<file path="src/rtl/ram_ctrl_pkg.sv">
// Shared types and constants for the RAM burst controller and its read FIFO.
package ram_ctrl_pkg;

    localparam int unsigned ADDR_W_DEF = 16;
    localparam int unsigned DATA_W_DEF = 32;
    localparam int unsigned LEN_W_DEF  = 4;

    // Read-return FIFO sizing: three entries cover issue -> RAM -> FIFO -> consumer.
    localparam int unsigned FIFO_DEPTH = 3;
    localparam int unsigned PTR_W      = 2;
    localparam int unsigned CNT_W      = 2;

    typedef enum logic [1:0] {
        ST_IDLE  = 2'd0,
        ST_WRITE = 2'd1,
        ST_READ  = 2'd2,
        ST_DRAIN = 2'd3
    } state_t;

    // Circular pointer advance for a non-power-of-two depth.
    function automatic logic [PTR_W-1:0] ptr_inc(input logic [PTR_W-1:0] p);
        return (p == PTR_W'(FIFO_DEPTH - 1)) ? '0 : p + PTR_W'(1);
    endfunction

endpackage

</file>
<file path="src/rtl/ram_rd_fifo.sv">
// Small read-return FIFO holding {last, data} beats between RAM and consumer.
module ram_rd_fifo
    import ram_ctrl_pkg::*;
#(
    parameter int unsigned W = DATA_W_DEF + 1
) (
    input  logic             clk,
    input  logic             rst,
    input  logic             push,
    input  logic [W-1:0]     push_data,
    input  logic             pop,
    output logic [W-1:0]     pop_data,
    output logic [CNT_W-1:0] count,
    output logic             empty,
    output logic             full
);

    logic [W-1:0]     mem [FIFO_DEPTH];
    logic [PTR_W-1:0] wr_ptr;
    logic [PTR_W-1:0] rd_ptr;
    logic             do_push;
    logic             do_pop;

    assign empty    = (count == '0);
    assign full     = (count == CNT_W'(FIFO_DEPTH));
    assign do_push  = push & ~full;
    assign do_pop   = pop & ~empty;
    assign pop_data = mem[rd_ptr];

    // Pointers and occupancy; a simultaneous push and pop leaves count unchanged.
    always_ff @(posedge clk or posedge rst) begin
        if (rst) begin
            wr_ptr <= '0;
            rd_ptr <= '0;
            count  <= '0;
        end else begin
            if (do_push) wr_ptr <= ptr_inc(wr_ptr);
            if (do_pop)  rd_ptr <= ptr_inc(rd_ptr);
            case ({do_push, do_pop})
                2'b10:   count <= count + CNT_W'(1);
                2'b01:   count <= count - CNT_W'(1);
                default: count <= count;
            endcase
        end
    end

    // Storage needs no reset; empty entries are never presented.
    always_ff @(posedge clk) begin
        if (do_push) mem[wr_ptr] <= push_data;
    end

endmodule

</file>
<file path="src/rtl/ram_burst_ctrl.sv">
// Burst command sequencer in front of a single-port RAM with registered read data.
module ram_burst_ctrl
    import ram_ctrl_pkg::*;
#(
    parameter int unsigned ADDR_W = ADDR_W_DEF,
    parameter int unsigned DATA_W = DATA_W_DEF,
    parameter int unsigned LEN_W  = LEN_W_DEF
) (
    input  logic              clk,
    input  logic              rst,
    input  logic              req_valid,
    output logic              req_ready,
    input  logic              req_write,
    input  logic [ADDR_W-1:0] req_addr,
    input  logic [LEN_W-1:0]  req_len,
    input  logic              wr_valid,
    output logic              wr_ready,
    input  logic [DATA_W-1:0] wr_data,
    output logic              rd_valid,
    input  logic              rd_ready,
    output logic [DATA_W-1:0] rd_data,
    output logic              rd_last,
    output logic [ADDR_W-1:0] ram_addr,
    output logic [DATA_W-1:0] ram_din,
    output logic              ram_rw,
    input  logic [DATA_W-1:0] ram_dout,
    output logic              busy
);

    state_t             state;
    state_t             state_nxt;
    logic [ADDR_W-1:0]  cur_addr;
    logic [LEN_W-1:0]   beats_left;
    logic               inflight;
    logic               inflight_last;
    logic               accept;
    logic               issue;
    logic               wbeat;
    logic               credit_ok;
    logic               drain_done;
    logic               fifo_pop;
    logic               fifo_empty;
    logic               fifo_full;
    logic [CNT_W-1:0]   fifo_count;
    logic [DATA_W:0]    fifo_head;

    // Credits count the beat already travelling through the RAM, so the FIFO cannot overflow.
    assign credit_ok  = ~fifo_full &
                        (((CNT_W+1)'(fifo_count) + (CNT_W+1)'(inflight)) < (CNT_W+1)'(FIFO_DEPTH));
    assign fifo_pop   = rd_ready & ~fifo_empty;
    assign drain_done = ~inflight & (fifo_empty | ((fifo_count == CNT_W'(1)) & fifo_pop));

    assign rd_valid = ~fifo_empty;
    assign rd_data  = fifo_empty ? '0 : fifo_head[DATA_W-1:0];
    assign rd_last  = ~fifo_empty & fifo_head[DATA_W];

    // State register.
    always_ff @(posedge clk or posedge rst) begin
        if (rst) state <= ST_IDLE;
        else     state <= state_nxt;
    end

    // Next state, handshakes and RAM bus decode.
    always_comb begin
        state_nxt = state;
        req_ready = 1'b0;
        wr_ready  = 1'b0;
        ram_rw    = 1'b1;
        ram_addr  = cur_addr;
        ram_din   = '0;
        accept    = 1'b0;
        issue     = 1'b0;
        wbeat     = 1'b0;
        busy      = (state != ST_IDLE);
        case (state)
            ST_IDLE: begin
                req_ready = 1'b1;
                if (req_valid) begin
                    accept    = 1'b1;
                    state_nxt = req_write ? ST_WRITE : ST_READ;
                end
            end
            ST_WRITE: begin
                wr_ready = 1'b1;
                ram_din  = wr_data;
                if (wr_valid) begin
                    ram_rw = 1'b0;
                    wbeat  = 1'b1;
                    if (beats_left == '0) state_nxt = ST_IDLE;
                end
            end
            ST_READ: begin
                if (credit_ok) begin
                    issue = 1'b1;
                    if (beats_left == '0) state_nxt = ST_DRAIN;
                end
            end
            ST_DRAIN: begin
                if (drain_done) state_nxt = ST_IDLE;
            end
            default: state_nxt = ST_IDLE;
        endcase
    end

    // Burst address/length tracking and the one-cycle read-latency tag.
    always_ff @(posedge clk or posedge rst) begin
        if (rst) begin
            cur_addr      <= '0;
            beats_left    <= '0;
            inflight      <= 1'b0;
            inflight_last <= 1'b0;
        end else begin
            inflight      <= issue;
            inflight_last <= issue & (beats_left == '0);
            if (accept) begin
                cur_addr   <= req_addr;
                beats_left <= req_len;
            end else if (issue | wbeat) begin
                cur_addr   <= cur_addr + ADDR_W'(1);
                beats_left <= beats_left - LEN_W'(1);
            end
        end
    end

    ram_rd_fifo #(
        .W(DATA_W + 1)
    ) u_fifo (
        .clk       (clk),
        .rst       (rst),
        .push      (inflight),
        .push_data ({inflight_last, ram_dout}),
        .pop       (fifo_pop),
        .pop_data  (fifo_head),
        .count     (fifo_count),
        .empty     (fifo_empty),
        .full      (fifo_full)
    );

endmodule

</file>
<file path="config.mk">
export PLATFORM = asap7
export DESIGN_NAME = ram_burst_ctrl
export DESIGN_NICKNAME = d
export VERILOG_FILES = /design/src/rtl/ram_ctrl_pkg.sv /design/src/rtl/ram_rd_fifo.sv /design/src/rtl/ram_burst_ctrl.sv
export SDC_FILE = /design/constraint.sdc
export NUM_CORES = 1
export LEC_CHECK = 0
export ABC_AREA = 1
export BUFFER_PORTS_ARGS = -buffer_cell BUFx2_ASAP7_75t_R
export CAP_MARGIN = 20
export CELL_PAD_IN_SITES_DETAIL_PLACEMENT = 0
export CELL_PAD_IN_SITES_GLOBAL_PLACEMENT = 1
export CORE_ASPECT_RATIO = 1.75
export CORE_UTILIZATION = 47
export CORNER = BC
export DETAILED_ROUTE_END_ITERATION = 10
export GPL_TIMING_DRIVEN = 0
export PLACE_DENSITY = 0.87
export SYNTH_ARGS = -nofsm -noshare
export SYNTH_HDL_FRONTEND = slang
export SYNTH_HIERARCHICAL = 1
export SYNTH_MINIMUM_KEEP_SIZE = 0
export SYNTH_SLANG_ARGS = --single-unit
</file>
<file path="constraint.sdc">
# times in ps, capacitances in fF
create_clock -name clk -period 710 [get_ports clk]
set_clock_uncertainty 20 [all_clocks]
set_input_delay 0 -clock clk [delete_from_list [all_inputs] [get_ports clk]]
set_output_delay 0 -clock clk [all_outputs]
set_load 1 [all_outputs]
</file>
==> flow_metrics.env, run 1 <==
export IMPL_synth_comb_area_leader="simple AND/OR/NAND/NOR gates"
export IMPL_wl_m3_mm=1.53
export IMPL_setup_violations=0
export IMPL_drive_gt1_share_pct=55.6
export IMPL_start_util_pct=47.6
export IMPL_drtPass1Iterations=4
export IMPL_postCtsSetupBuffers=0
export IMPL_worstRegToRegCells=11
export IMPL_cts_buffers=17
export IMPL_wl_m4_um=215
export IMPL_crit_fanout=10
export IMPL_clock_latency_ps=62
export IMPL_dp_hpwl_mm=1.81
export IMPL_via_count=9386
export IMPL_final_cell_area_um2=154
export IMPL_syn_area_um2=103
export IMPL_hold_violations=0
export IMPL_fin_crit_ps=289
export IMPL_coreArea_um2=217
export IMPL_clk_path_buf_depth=2
export IMPL_max_freq_mhz=3460
export IMPL_ant_nets=0
export IMPL_multi_input_area_um2=53.1
export IMPL_whs_path_depth=10
export IMPL_wl_mm=2.71
export IMPL_slew_headroom_pct=51.3
export IMPL_critPathCaptureType="flip-flop"
export IMPL_ys_types=32
export IMPL_wl_m2_um=821
export IMPL_final_cells=1566
export IMPL_max_slew_worst_pin_slew_ps=156
export IMPL_synthToLayoutAreaGrowth_pct=48.6
export IMPL_syn_inst=821
export IMPL_overflow=0
export IMPL_cts_repair_resized=0
export IMPL_seqCellArea_um2=40.2
export IMPL_slew_viol_final=0
export IMPL_power_density_nw_per_um2=14300
export IMPL_cp_arrival_ps=316
export IMPL_p_leak_nw=90.3
export IMPL_antenna_cells=0
export IMPL_synth_compound_area_share_pct=23.1
export IMPL_fin_crit_sh_pct=40.7
export IMPL_cts_tree="done"
export IMPL_syn_avg_cell_area_um2=0.126
export IMPL_grt_max_degree=25
export IMPL_die_x_um=13.2
export IMPL_routabilityCongestion=0.557
export IMPL_holdWs_ps=1.48
export IMPL_start_kind="flip-flop"
export IMPL_cp_required_ps=737
export IMPL_vdd_ir_drop_max_mv=6.69
export IMPL_seq_area_frac_synth_pct=38.9
export IMPL_rows=72
export IMPL_clk_pin_slew_ps=11
export IMPL_final_nets=1501
export IMPL_yosysWarningCount=33
export IMPL_die_area_um2=286
export IMPL_cts_root_buf="BUFx4"
export IMPL_grt_pass1_vias=8665
export IMPL_clkSinkCount=129
export IMPL_io_buffers=174
export IMPL_post_dp_cell_area_um2=122
export IMPL_die_h_um=21.6
export IMPL_setup_tns_ps=0
export IMPL_crit_type="flip-flop to flip-flop"
export IMPL_ys_ff_latch=129
export IMPL_cap_violations=0
export IMPL_viasPerCell=5.99
export IMPL_synth_adder_area_share_pct=0
export IMPL_drc=0
export IMPL_gr_usage_all_layers_pct=10.9
export IMPL_cts_htree_levels=4
export IMPL_boundaryPins=176
export IMPL_dp_cells=1167
export IMPL_fill_cells=1146
export IMPL_wl_per_cell_um=1.73
export IMPL_synth_simple_area_share_pct=26.9
export IMPL_drtIter0Drc=139
export IMPL_status="finished clean"
export IMPL_rsz0062_at_grt="no"
export IMPL_cts_hold_buf=240
export IMPL_grt_pass1_wl_mm=3.99
export IMPL_finalCoreUtilization_pct=70.8
export IMPL_hp_class="input pin to flip-flop"
export IMPL_synth_xor_area_share_pct=1.24
## cells in the final DEF, fill, tap and decap left out, types with 2 or more instances in the layout
| master | n |
|---|---|
| OA21x2 | 108 |
| OAI21x1 | 29 |
| AND2x2 | 39 |
| AND3x1 | 43 |
| XOR2x2 | 6 |
| NAND3x1 | 3 |
| BUFx12 | 2 |
| XNOR2x2 | 2 |
| NOR2x1 | 75 |
| DFFHQNx1 | 99 |
| BUFx10 | 16 |
| OAI22x1 | 9 |
| AO21x1 | 10 |
| TIEHIx1 | 30 |
| AOI21x1 | 19 |
| INVx3 | 3 |
| NAND2x1 | 139 |
| BUFx6f | 14 |
| BUFx4f | 11 |
| AO221x1 | 33 |
| INVx1 | 108 |
| BUFx2 | 576 |
| DFFASRHQNx1 | 30 |
| NAND2x2 | 6 |
## registers in the layout (all words and copies together) (netlist names)
signal,count
u_fifo/count,2
state,2
u_fifo/wr_ptr,2
beats_left,4
inflight,1
u_fifo/mem,99
u_fifo/rd_ptr,2
inflight_last,1
ram_addr,16
## cell usage after synthesis (all sizes together)
cell	instances	area share, %
AO21	10	0.85
OR4	1	0.099
DFFHQN	99	28
NAND3	3	0.47
OR2	1	0.085
NAND2	145	13
BUF	50	4.9
AOI22	1	0.14
OR3	1	0.085
DFFASRHQN	30	11
XNOR2	2	0.31
OAI22	9	1.3
AO221	33	4.7
NOR2	76	6.5
NOR3	1	0.16
TIEHI	2	0.085
OAI21	29	3.3
AND3	43	3.6
OA21	108	11
AOI21	19	2.1
AND2	39	3.3
INV	112	4.9
XOR2	6	0.93
AOI211	1	0.17
## critical path: stages, from the launching register on
cell and delay, ps:
DFFASRHQNx1 56, INVx3 24, NOR2x1 18, INVx1 18
NOR2x1 24, BUFx2 35, OAI21x1 14, BUFx2 16
NOR2x1 6, BUFx2 15, AOI21x1 8, BUFx2 14
## where the power goes
| part | internal [mW] | leakage, nW | switching, mW |
|---|---|---|---|
| sequential | 0.528 | 18.3 | 0.124 |
| clock | 0.198 | 4.87 | 0.109 |
| combinational | 0.693 | 67.1 | 0.550 |
## per-layer routing
| layer | up-vias | GRT usage, % | part of all wire, % |
|---|---|---|---|
| M1 | 3795 | - | - |
| M2 | 4904 | 19.1 | 30 |
| M3 | 554 | 26.6 | 56 |
| M4 | 131 | 3.11 | 7.9 |
| M5 | 2 | 3.42 | 5.3 |
| M6 | 0 | 0 | 0 |
| M7 | - | 0 | 0 |
## kinds of logic (layout without fill, tap and decap cells)
| family | after synthesis | count (layout) |
|---|---|---|
| AND/OR/NAND/NOR | 310 | 310 |
| AO/OA/AOI/OAI | 210 | 210 |
| buffers and inverters | 162 | 735 |
| flip-flops | 129 | 129 |
| XOR/XNOR | 8 | 8 |
| other | 2 | 30 |
## metrics by stage
step,setup slack [ps],power [mW]
floorplan,472,1.50
global placement,443,1.71
detailed placement,443,1.72
CTS,441,2.12
global route,414,2.27
finish,421,2.20
## cell type report
class	instances	area share [%]
tap	144	2.73
clock inverter	1	0.0474
inverter	112	3.27
clock buffer	29	3.40
timing repair buffer	543	25.7
tie	30	0.853
sequential	129	26.2
multi-input combinational	528	34.5
buffer	50	3.27
## path summary, 6_finish.rpt
kind | start | endpoint | slack (ps)
hold reg to reg | u_fifo/wr_ptr[1] | u_fifo/wr_ptr[1] | 21
setup / recovery | state[0] | ram_addr[10] | 421
setup reg to reg | state[0] | ram_addr[10] | 421
max in group asynchronous | rst | state[1] | 622
min in group asynchronous | rst | u_fifo/count[1] | 17
hold / removal | rd_ready | u_fifo/count[1] | 1
No activity file was read; power rests on OpenSTA's default activity.
==> run 2: changes to the inputs <==
Settings changed: ABC_AREA 1 to 0, CORE_UTILIZATION 47 to 42, PLACE_DENSITY 0.87 to 0.8.
Clock period 710 ps to 270 ps, I/O delays scaled along.
==> flow_metrics.env, run 2 <==
export IMPL_worstPathCellList="OR3x2 -> OR4x1 -> OR3x1 -> OAI22x1 -> BUFx2 -> AO21x1 -> BUFx2"
export IMPL_final_cell_mix="BUFx2 (571), AO21x1 (133), INVx1 (107), DFFHQNx1 (99), NOR2x1 (79)"
export IMPL_die_x_um=13.5
export IMPL_power_density_nw_per_um2=25800
export IMPL_top_register="u_fifo/mem"
export IMPL_routabilityCongestion=0.553
export IMPL_drtIter0Drc=111
export IMPL_worstHoldStart="req_len[0]"
export IMPL_synth_top_cell_area_share_pct=29.9
export IMPL_startpoint="ram_addr[0]"
export IMPL_final_nets=1461
export IMPL_slowest_delay_ps=58
export IMPL_layout_setup_ws_ps=3.10
export IMPL_start_kind="flip-flop"
export IMPL_largest_reg_flops=99
export IMPL_seqCellArea_um2=40.2
export IMPL_drive_gt1_share_pct=56.4
export IMPL_clk_path_buf_depth=2
export IMPL_fin_crit_sh_pct=98.9
export IMPL_ys_ff_latch=129
export IMPL_die_h_um=22.0
export IMPL_max_slew_worst_pin_slew_ps=157
export IMPL_grt_pass1_wl_mm=3.93
export IMPL_coreArea_um2=225
export IMPL_start_util_pct=42.9
export IMPL_dp_hpwl_mm=1.74
export IMPL_post_dp_cell_area_um2=115
export IMPL_synth_largest_area_cell="DFFHQNx1"
export IMPL_clk_pin_slew_ps=12
export IMPL_slew_viol_final=0
export IMPL_synthToLayoutAreaGrowth_pct=52.3
export IMPL_finalCoreUtilization_pct=65.4
export IMPL_synth_common_cells="AO21x1 (133), INVx1 (107), DFFHQNx1 (99)"
export IMPL_drtPass1Iterations=4
export IMPL_syn_inst=781
export IMPL_syn_area_um2=96.4
export IMPL_postCtsSetupBuffers=0
export IMPL_final_cell_area_um2=147
export IMPL_synth_most_common_cell="AO21x1"
export IMPL_synthTopCellsByArea="DFFHQNx1 (30%), AO21x1 (12%), DFFASRHQNx1 (12%), NOR2x1 (7.2%), AND2x2 (6.8%)"
export IMPL_vdd_ir_drop_max_mv=6.94
export IMPL_cp_arrival_ps=297
export IMPL_clkSinkCount=129
export IMPL_drc=0
export IMPL_io_buffers=174
export IMPL_grt_pass1_vias=8347
export IMPL_clock_latency_ps=62
export IMPL_multi_input_area_um2=46.6
export IMPL_crit_fanout=7
export IMPL_cp_required_ps=300
export IMPL_cp_slowest_cell="DFFASRHQNx1"
export IMPL_via_count=9314
export IMPL_die_area_um2=297
export IMPL_cts_root_buf="BUFx4"
export IMPL_wl_mm=2.74
export IMPL_yosysWarningCount=33
export IMPL_cp_common_cell="BUFx2"
export IMPL_hp_class="input pin to flip-flop"
export IMPL_fill_cells=1190
export IMPL_seq_area_frac_synth_pct=41.7
export IMPL_setup_tns_ps=0
export IMPL_boundaryPins=176
export IMPL_dp_cells=1129
export IMPL_final_cells=1530
export IMPL_antenna_cells=0
export IMPL_viasPerCell=6.09
export IMPL_gr_usage_all_layers_pct=10.4
export IMPL_cts_buffers=17
export IMPL_crit_type="flip-flop to flip-flop"
export IMPL_setup_violations=0
export IMPL_syn_avg_cell_area_um2=0.123
export IMPL_max_freq_mhz=3750
export IMPL_place_ws_ps=34.9
export IMPL_p_leak_nw=94.3
export IMPL_hold_violations=0
export IMPL_slew_headroom_pct=50.9
export IMPL_design_power_total_mw=3.79
export IMPL_rows=73
export IMPL_ys_types=38
export IMPL_holdWs_ps=3.59
export IMPL_overflow=0
export IMPL_grt_max_degree=25
export IMPL_ant_nets=0
export IMPL_cts_tree="done"
export IMPL_layout_commonest_cell="BUFx2"
export IMPL_wl_per_cell_um=1.79
export IMPL_status="finished clean"
export IMPL_ys_async_sr_fraction_pct=23.3
export IMPL_rsz0062_at_grt="no"
export IMPL_r2r_start="ram_addr[0]"
export IMPL_cap_violations=0
export IMPL_critPathCaptureType="flip-flop"
export IMPL_fin_crit_ps=267
export IMPL_cts_htree_levels=4
export IMPL_synthFlopType="DFFHQNx1"
-- run 2: timing repair --
action	CTS	global route
hold buffers	236	133
gates resized for setup	0	2
endpoints found under the setup margin	0	17
hold endpoints to repair	152	38
-- run 2: cell type report --
class	count	area share (%)
Tap cell	146	2.90
Timing Repair Buffer	543	27.0
Clock buffer	26	3.33
Buffer	51	3.20
Inverter	109	3.27
Tie cell	30	0.893
Clock inverter	6	0.328
Multi-Input combinational cell	490	31.7
Sequential cell	129	27.4
-- run 2: cell families (layout without fill, tap and decap cells) --
family / count (synthesis) / count (layout) / synth area share, %
AO/OA/AOI/OAI: 225 / 225 / 23.4
XOR/XNOR: 2 / 2 / 0.333
buffers and inverters: 160 / 735 / 9.81
flip-flops: 129 / 129 / 41.7
other: 2 / 30 / 0.0907
AND/OR/NAND/NOR: 263 / 263 / 24.6
-- run 2: routing by layer --
layer	GRT usage, %	up-vias	routed length [um]
M1	-	3721	-
M2	18.9	4860	878
M3	24.3	601	1510
M4	3.48	130	236
M5	3.47	2	108
M6	0	0	0
M7	0	-	0
-- run 2: critical path: cells and delay by family (launching register included) --
kind	cells	cell delay (ps)
flops	1	58
buf+inv	2	29
compound gates	2	27
simple gates	3	117
-- run 2: worst paths after layout --
check	endpoint	slack (ps)	cells after the start
min in group asynchronous	u_fifo/count[0]	5	9
max	ram_addr[15]	3	7
min reg2reg	u_fifo/wr_ptr[1]	24	1
min	beats_left[0]	4	8
max reg2reg	ram_addr[15]	3	7
max in group asynchronous	ram_addr[4]	179	7
-- run 2: report_power, final --
group / total [mW] / switching [mW] / internal, mW
combinational: 1.81 / 0.770 / 1.04
sequential: 1.17 / 0.168 / 0.999
clock: 0.813 / 0.308 / 0.505
==> run 3: changes to the inputs <==
Settings changed: GPL_ROUTABILITY_DRIVEN from default to 0, PLACE_DENSITY 0.8 to 0.85.
==> flow_metrics.env, run 3 (same netlist as run 2, synthesis figures left out) <==
export IMPL_status="finished clean"
export IMPL_grt_pass1_wl_mm=3.95
export IMPL_ant_nets=0
export IMPL_top_register="u_fifo/mem"
export IMPL_postCtsSetupBuffers=0
export IMPL_clock_latency_ps=61
export IMPL_startpoint="ram_addr[0]"
export IMPL_fill_cells=1166
export IMPL_dp_hpwl_mm=1.76
export IMPL_viasPerCell=6.01
export IMPL_die_x_um=13.5
export IMPL_cp_required_ps=297
export IMPL_start_kind="flip-flop"
export IMPL_cts_tree="done"
export IMPL_hp_class="input pin to flip-flop"
export IMPL_finalCoreUtilization_pct=65.8
export IMPL_setup_tns_ps=0
export IMPL_slowest_delay_ps=58
export IMPL_use_m2_pct=19.3
export IMPL_power_density_nw_per_um2=26400
export IMPL_critPathCaptureType="flip-flop"
export IMPL_via_count=9199
export IMPL_hold_violations=0
export IMPL_crit_type="flip-flop to flip-flop"
export IMPL_rows=73
export IMPL_drc=0
export IMPL_setup_violations=0
export IMPL_fin_crit_ps=269
export IMPL_cts_root_buf="BUFx4"
export IMPL_io_buffers=174
export IMPL_use_m4_pct=2.99
export IMPL_r2r_start="ram_addr[0]"
export IMPL_wl_m4_um=210
export IMPL_wl_m2_um=867
export IMPL_grt_max_degree=25
export IMPL_crit_fanout=7
export IMPL_cap_violations=0
export IMPL_start_util_pct=42.9
export IMPL_largest_reg_flops=99
export IMPL_slew_headroom_pct=52.9
export IMPL_wl_m3_mm=1.51
export IMPL_worstRegToRegCells=7
export IMPL_drtPass1Iterations=4
export IMPL_slew_viol_final=0
export IMPL_p_comb_share_pct=46.4
export IMPL_synthToLayoutAreaGrowth_pct=53.3
export IMPL_wl_per_cell_um=1.76
export IMPL_gr_usage_all_layers_pct=10.4
export IMPL_final_nets=1462
export IMPL_endpoint="ram_addr[15]"
export IMPL_worstPathCellList="OR3x2 -> OR4x1 -> OR3x1 -> OAI22x1 -> BUFx2 -> AO21x1 -> BUFx2"
export IMPL_grt_pass1_vias=8401
export IMPL_pwr_share_clk_pct=23.7
export IMPL_multi_input_area_um2=46.6
export IMPL_layout_commonest_cell="BUFx2"
export IMPL_max_slew_worst_pin_slew_ps=151
export IMPL_p_seq_share_pct=29.9
export IMPL_die_h_um=22.0
export IMPL_p_leak_nw=95.3
export IMPL_vdd_ir_drop_max_mv=8.01
export IMPL_clk_pin_slew_ps=11
export IMPL_coreArea_um2=225
export IMPL_drive_gt1_share_pct=56.5
export IMPL_clkSinkCount=129
export IMPL_fin_crit_sh_pct=99.7
export IMPL_reg2reg_to="ram_addr[15]"
export IMPL_cts_htree_levels=4
export IMPL_overflow=0
export IMPL_p_int_mw=2.66
export IMPL_final_cell_mix="BUFx2 (573), AO21x1 (133), INVx1 (107), DFFHQNx1 (99), NOR2x1 (79)"
export IMPL_boundaryPins=176
export IMPL_max_freq_mhz=3710
export IMPL_cp_slowest_cell="DFFASRHQNx1"
export IMPL_holdWs_ps=3.90
export IMPL_cp_arrival_ps=296
export IMPL_power_switching_mw=1.24
export IMPL_cp_common_cell="BUFx2"
export IMPL_cts_buffers=17
export IMPL_seqCellArea_um2=40.2
export IMPL_clk_path_buf_depth=2
export IMPL_antenna_cells=0
export IMPL_use_m3_pct=24.2
export IMPL_wl_mm=2.69
export IMPL_switching_share_pct=31.8
export IMPL_reg2reg_setup_slack_ps=0.7
export IMPL_grt_busiest_layer="M3"
export IMPL_drtIter0Drc=136
export IMPL_die_area_um2=297
==> run 3: metal layers <==
metal	up-vias	share of wire, %
M7	-	0
M6	0	0
M5	0	3.8
M4	116	7.8
M3	552	56
M2	4808	32
M1	3723	-
==> run 3: metrics by stage <==
step                      worst slack [ps]  area, um2  total power [mW]  instances
after global routing                 -4.27        148              4.02       1531
after detailed placement              32.6        115              2.78       1129
after CTS                             3.71        138              3.79       1397
after global placement                32.7        115              2.77       1129
final                                0.695        148              3.90       1531
after floorplan                       46.6       97.6              2.35        809
==> run 3: area by class of cell <==
class / instances / share of cell area, %
Multi-Input combinational cell: 490 / 31.5
Sequential cell: 129 / 27.2
Timing Repair Buffer: 544 / 26.8
Clock buffer: 29 / 4.02
Inverter: 109 / 3.25
Buffer: 51 / 3.18
Tap cell: 146 / 2.88
Tie cell: 30 / 0.888
Clock inverter: 3 / 0.178
==> run 3: how the worst min path moves through the flow <==
stage,startpoint,to,cells after the start
after global routing,req_len[3],beats_left[3],8
final,req_len[0],beats_left[0],8
after detailed placement,rst,u_fifo/count[0],2
after CTS,req_addr[2],ram_addr[2],2
after floorplan,rst,u_fifo/count[0],1
after global placement,rst,u_fifo/count[0],2
==> run 3: power by group through the flow <==
stage	Sequential, mW	Combinational, mW	Clock (mW)
2_1_floorplan	1.16	1.18	0
3_3_place_gp	1.18	1.59	0
5_1_grt	1.18	1.89	0.955
3_5_place_dp	1.18	1.60	0
6_report	1.17	1.81	0.927
4_1_cts	1.16	1.69	0.930
==> run 3: critical path: cells and delay by family (launching register included) <==
| family | cells | cell delay (ps) |
|---|---|---|
| DFF | 1 | 58 |
| buffers and inverters | 2 | 29 |
| AOI/OAI and AO/OA | 2 | 26 |
| and+or+nand+nor | 3 | 118 |
==> run 3: timing repair <==
item / in CTS / in global routing
resized for setup: 0 / 2
hold buffers: 236 / 134
hold endpoints to repair: 152 / 38
setup endpoints to repair: 0 / 14
